<file path="src/rtl/wormhole_out_arb_pkg.sv">
// wormhole_out_arb_pkg: shared flit-type codes, router sizing and output-arbiter state type
package wormhole_out_arb_pkg;
  localparam int FLIT_LENGTH = 32;
  localparam int NUM_PORTS = 5;
  localparam int FLIT_TYPE_MSB = FLIT_LENGTH - 1;
  localparam int FLIT_TYPE_LSB = FLIT_LENGTH - 2;
  localparam logic [1:0] FLIT_TYPE_BODY = 2'b00;
  localparam logic [1:0] FLIT_TYPE_TAIL = 2'b01;
  localparam logic [1:0] FLIT_TYPE_HEAD = 2'b10;
  localparam logic [1:0] FLIT_TYPE_SINGLE = 2'b11;
  typedef enum logic {IDLE, LOCKED} state_t;
endpackage

</file>
<file path="src/rtl/wormhole_out_arb_rr_pick.sv">
// rr_pick: combinational round-robin picker, first request at or after ptr with wrap
module rr_pick #(
  parameter int N = 5,
  parameter int IW = N > 1 ? $clog2(N) : 1
) (
  input  logic [N-1:0]  req,
  input  logic [IW-1:0] ptr,
  output logic [N-1:0]  grant,
  output logic [IW-1:0] idx
);
  always_comb begin
    grant = '0;
    idx = '0;
    // scan from farthest to nearest so the closest request to ptr wins last
    for (int k = N - 1; k >= 0; k--) begin
      if (req[(int'(ptr) + k) % N]) begin
        grant = '0;
        grant[(int'(ptr) + k) % N] = 1'b1;
        idx = IW'((int'(ptr) + k) % N);
      end
    end
  end
endmodule

</file>
<file path="src/rtl/wormhole_out_arb.sv">
// wormhole_out_arb: wormhole output-port arbiter, round-robin head grant with lock until tail
module wormhole_out_arb
  import wormhole_out_arb_pkg::*;
#(
  parameter int NUM_IN = NUM_PORTS,
  parameter int FLIT_W = FLIT_LENGTH
) (
  input  logic                     clk,
  input  logic                     rst,
  input  logic [NUM_IN-1:0]        in_empty,
  input  logic [NUM_IN*FLIT_W-1:0] in_data,
  input  logic [NUM_IN-1:0]        in_req,
  output logic [NUM_IN-1:0]        in_pop,
  output logic [FLIT_W-1:0]        out_data,
  output logic                     out_valid,
  input  logic                     out_ready,
  output logic                     lock_busy,
  output logic                     proto_err
);
  localparam int IW = NUM_IN > 1 ? $clog2(NUM_IN) : 1;
  state_t state, state_n;
  logic [IW-1:0] owner, owner_n, rr_ptr, rr_n, pick_idx, sel_idx;
  logic [NUM_IN-1:0] elig, pick_grant;
  logic [FLIT_W-1:0] sel_data;
  logic [1:0] sel_type;
  logic slot_free, do_pop, err_set;

  function automatic logic [IW-1:0] wrap_inc(input logic [IW-1:0] i);
    return (int'(i) == NUM_IN - 1) ? '0 : i + 1'b1;
  endfunction

  // HEAD and SINGLE are exactly the types with the type MSB set
  always_comb begin
    elig = '0;
    for (int i = 0; i < NUM_IN; i++)
      elig[i] = ~in_empty[i] & in_req[i] & in_data[i*FLIT_W + FLIT_W - 1];
  end

  rr_pick #(.N(NUM_IN), .IW(IW)) u_pick (
    .req  (elig),
    .ptr  (rr_ptr),
    .grant(pick_grant),
    .idx  (pick_idx)
  );

  assign slot_free = ~out_valid | out_ready;
  assign lock_busy = state == LOCKED;

  always_comb begin
    sel_idx = lock_busy ? owner : pick_idx;
    sel_data = in_data[sel_idx*FLIT_W +: FLIT_W];
    sel_type = sel_data[FLIT_W-1 -: 2];
    do_pop = ~rst & slot_free & (lock_busy ? ~in_empty[owner] : |elig);
    in_pop = ~do_pop ? '0 : lock_busy ? NUM_IN'(1) << owner : pick_grant;
    state_n = state;
    owner_n = owner;
    rr_n = rr_ptr;
    err_set = 1'b0;
    if (do_pop && !lock_busy) begin
      state_n = sel_type == FLIT_TYPE_HEAD ? LOCKED : IDLE;
      owner_n = sel_type == FLIT_TYPE_HEAD ? pick_idx : owner;
      rr_n = sel_type == FLIT_TYPE_SINGLE ? wrap_inc(pick_idx) : rr_ptr;
    end
    if (do_pop && lock_busy) begin
      state_n = sel_type == FLIT_TYPE_TAIL ? IDLE : LOCKED;
      rr_n = sel_type == FLIT_TYPE_TAIL ? wrap_inc(owner) : rr_ptr;
      err_set = sel_type[1];
    end
  end

  always_ff @(posedge clk or posedge rst) begin
    if (rst) begin
      state <= IDLE;
      owner <= '0;
      rr_ptr <= '0;
      out_valid <= 1'b0;
      out_data <= '0;
      proto_err <= 1'b0;
    end else begin
      state <= state_n;
      owner <= owner_n;
      rr_ptr <= rr_n;
      out_valid <= do_pop | (out_valid & ~out_ready);
      if (do_pop) out_data <= sel_data;
      if (err_set) proto_err <= 1'b1;
    end
  end
endmodule

</file>
<file path="config.mk">
export PLATFORM = asap7
export DESIGN_NAME = wormhole_out_arb
export DESIGN_NICKNAME = d
export VERILOG_FILES = /design/src/rtl/wormhole_out_arb_pkg.sv /design/src/rtl/wormhole_out_arb_rr_pick.sv /design/src/rtl/wormhole_out_arb.sv
export SDC_FILE = /design/constraint.sdc
export NUM_CORES = 1
export LEC_CHECK = 0
export BUFFER_PORTS_ARGS = -buffer_cell BUFx4_ASAP7_75t_R
export CORE_UTILIZATION = 47
export CORNER = TC
export CTS_BUF_LIST = BUFx8_ASAP7_75t_R
export CTS_CLUSTER_SIZE = 40
export DETAILED_ROUTE_END_ITERATION = 16
export PLACE_DENSITY = 0.81
export SYNTH_ARGS = -nofsm -noshare
export SYNTH_HDL_FRONTEND = slang
export SYNTH_SLANG_ARGS = --single-unit
</file>
<file path="constraint.sdc">
# times in ps, capacitances in fF
create_clock -name clk -period 440 [get_ports clk]
set_input_delay 88 -clock clk [delete_from_list [all_inputs] [get_ports clk]]
set_output_delay 88 -clock clk [all_outputs]
set_load 2 [all_outputs]
</file>
==> impl_metrics.tcl <==
set metrics [dict create \
    timing.slew.headroom_pct 54.4 \
    hold_path_class "reg2reg" \
    fin_nets 1132 \
    dieArea_sq_um 202 \
    layout_setup_ws_ps -94.9 \
    drc 0 \
    cts_root_buf "BUFx8" \
    ys_async_sr_fraction_pct 100 \
    worstSetupEndpointType "output pin" \
    cts_buffers 5 \
    final_layout_size_suffix_gt1_share_pct 57.8 \
    path_class "reg2out" \
    status "finished with violations" \
    final_common_cell "BUFx4" \
    p_total_mw 2.09 \
    yosysUniqueCellTypes 46 \
    area_growth_pct 57.5 \
    cts_sinks 41 \
    io_buffers 212 \
    min_period_ps 535 \
    finalNonFillerCells 1050 \
    setup-tns-final_ps -2860 \
    die_w_microns 14.2 \
    min_from "proto_err$_DFFE_PP0P_" \
    maxSlewViolCount 0 \
    layout_common_cells "207 x BUFx4, 84 x BUFx3, 83 x INVx1" \
    violations "negative setup slack" \
    finalCritPeriodShare_pct 122 \
    reg2reg_from "rr_ptr[2]$_DFFE_PP0P_" \
    fin_worst_hold_slack_ps 55.6 \
    clk_path_buf_depth 2 \
    place_inst 1007 \
    hold_viol 0 \
    clkLatencyLatePin_ps 49 \
    dp_hpwl_mm 1.77 \
    max_slew.worst_pin.slew_ps 146 \
    yosysSeqAreaShare_pct 22.1 \
    start_kind "flip-flop" \
    powerDensity_mw_per_mm2 18900 \
    cap_violations 0 \
    drt_iter0_drc 196 \
    h-tree-depth 2 \
    p_leak_nw 103 \
    synth_ff_type "DFFASRHQNx1" \
    fmaxAchievable_mhz 1870 \
    grt_pass1_wl_mm 3.42 \
    synth_area_per_cell_sq_um 0.115 \
    cts_tree "done" \
    vias_per_cell 6.98 \
    globalRouteTotalUtil_pct 13.4 \
    vias 7334 \
    rr_worst_depth 15 \
    antenna_left 0 \
    overflow 0 \
    grt_pass1_vias 6959 \
    synthCells 614 \
    boundaryPins 213 \
    num_antenna_cells 0 \
    vdd_ir_drop_max_uv 5560 \
    row_count 45 \
    min_path_cells 1 \
    crit_arrival_ps 447 \
    syn_area_sq_um 70.3 \
    finalSetupViolCount 45 \
    worstPathRequired_ps 352 \
    setup.worst_path.start "rr_ptr[2]$_DFFE_PP0P_" \
    fin_skew_ps 3.05 \
    start_util_pct 47.4 \
    wl_per_cell_microns 2.14 \
    path_clk_slew_ps 16 \
    ys_seq_elements 41 \
    routabilityCongestion 0.620 \
    wl_mm 2.25 \
    cp_max_fo 4 \
    die_h_microns 14.2 \
    yosysWarnings 1 \
    grt_start_max_net_pins 42 \
    firstDrtPassIters 4 \
    rsz0062_at_grt "yes" \
    core_area_sq_um 148 \
]
[final timing paths]
path	end	slack (ps)
hold / removal	proto_err$_DFFE_PP0P_	56
hold reg to reg	proto_err$_DFFE_PP0P_	56
setup / recovery	in_pop[3]	-95
setup reg to reg	rr_ptr[2]$_DFFE_PP0P_	-70
max in group asynchronous	rr_ptr[0]$_DFFE_PP0P_	313
min in group asynchronous	owner[0]$_DFFE_PP0P_	82
[state kept, by name (all words and copies together) (netlist names)]
register / cells
proto_err: 1
owner: 3
rr_ptr: 3
lock_busy: 1
out_valid: 1
out_data: 32
[logic make-up after synthesis]
logic type	share of synthesized area [%]
AO/OA/AOI/OAI	44.2
AND/OR/NAND/NOR	21.3
buffers and inverters	11.0
flip-flops	22.1
XOR/XNOR	1.16
adder cells (fa/ha/maj)	0.187
other	0.0622
[critical path, cell delays in order, from the launching register on]
cell and delay (ps):
DFFASRHQNx1 67, BUFx3 30, XOR2x1 31, AO21x1 26, AO221x1 34, OA31x2 30, OR4x1 42, AND3x1 19
OA22x2 33, INVx2 11, AND2x4 19, AO21x1 17, AND2x2 21, BUFx6f 17
[cell usage after synthesis, types with 2 or more instances]
cell type | instances | area (sq um)
INVx1 | 83 | 3.63
AO21x1 | 81 | 7.09
AND2x2 | 53 | 4.64
NAND2x1 | 45 | 3.94
OA21x2 | 43 | 4.39
DFFASRHQNx1 | 41 | 15.5
OAI21x1 | 38 | 4.43
OA211x2 | 37 | 4.32
BUFx2 | 32 | 2.33
OA22x2 | 31 | 4.52
AND3x1 | 16 | 1.40
NOR2x1 | 14 | 1.22
OR3x1 | 14 | 1.22
AOI21x1 | 12 | 1.40
AO221x1 | 9 | 1.31
BUFx3 | 9 | 0.787
NAND3x1 | 4 | 0.642
OAI22x1 | 4 | 0.583
AND4x1 | 3 | 0.306
AO31x2 | 3 | 0.700
AO32x1 | 3 | 0.350
AOI221x1 | 3 | 0.612
BUFx5 | 3 | 0.350
OR2x2 | 3 | 0.262
XNOR2x2 | 3 | 0.481
AND5x1 | 2 | 0.233
AOI211x1 | 2 | 0.350
BUFx6f | 2 | 0.292
INVx3 | 2 | 0.146
OA31x2 | 2 | 0.437
OR4x1 | 2 | 0.204
[stage by stage]
stage	util, %	worst slack (ps)	area [sq um]
6_report	74.7	-94.9	111
5_1_grt	74.7	-107	111
4_1_cts	73.0	-94.2	108
3_5_place_dp	69.5	-82.1	103
3_3_place_gp	69.5	-70.1	103
2_1_floorplan	-	-34.5	72.8
[metal layers]
| metal | track usage [%] | routed length (microns) |
|---|---|---|
| M2 | 28.2 | 692 |
| M3 | 29.1 | 1160 |
| M4 | 2.77 | 264 |
| M5 | 4.85 | 129 |
| M6 | 0 | 0 |
| M7 | 0 | 0 |
[report_power, final]
group / leakage (nW) / switching [mW] / internal, mW
clock network: 1.53 / 0.0388 / 0.0476
registers: 7.08 / 0.0222 / 0.185
logic: 94.6 / 0.803 / 0.997
total: 103 / 0.864 / 1.23
[area by class of cell]
class / count / area [sq um]
tie: 41 / 1.79
sequential: 41 / 15.5
fill: 741 / 37.5
inverter: 86 / 3.86
clock buffer: 6 / 1.05
clock inverter: 2 / 0.117
tap: 90 / 2.62
timing repair buffer: 344 / 37.3
multi-input combinational: 440 / 48.5
[repair_timing]
item,in CTS,in global routing
setup endpoints to repair,45,45
pin swaps,57,32
endpoints found under the hold margin,0,0
setup buffers,17,9
hold buffers,0,0
cloned,9,2
resized for setup,49,24
Note: power is estimated with default switching activity, not from simulation.
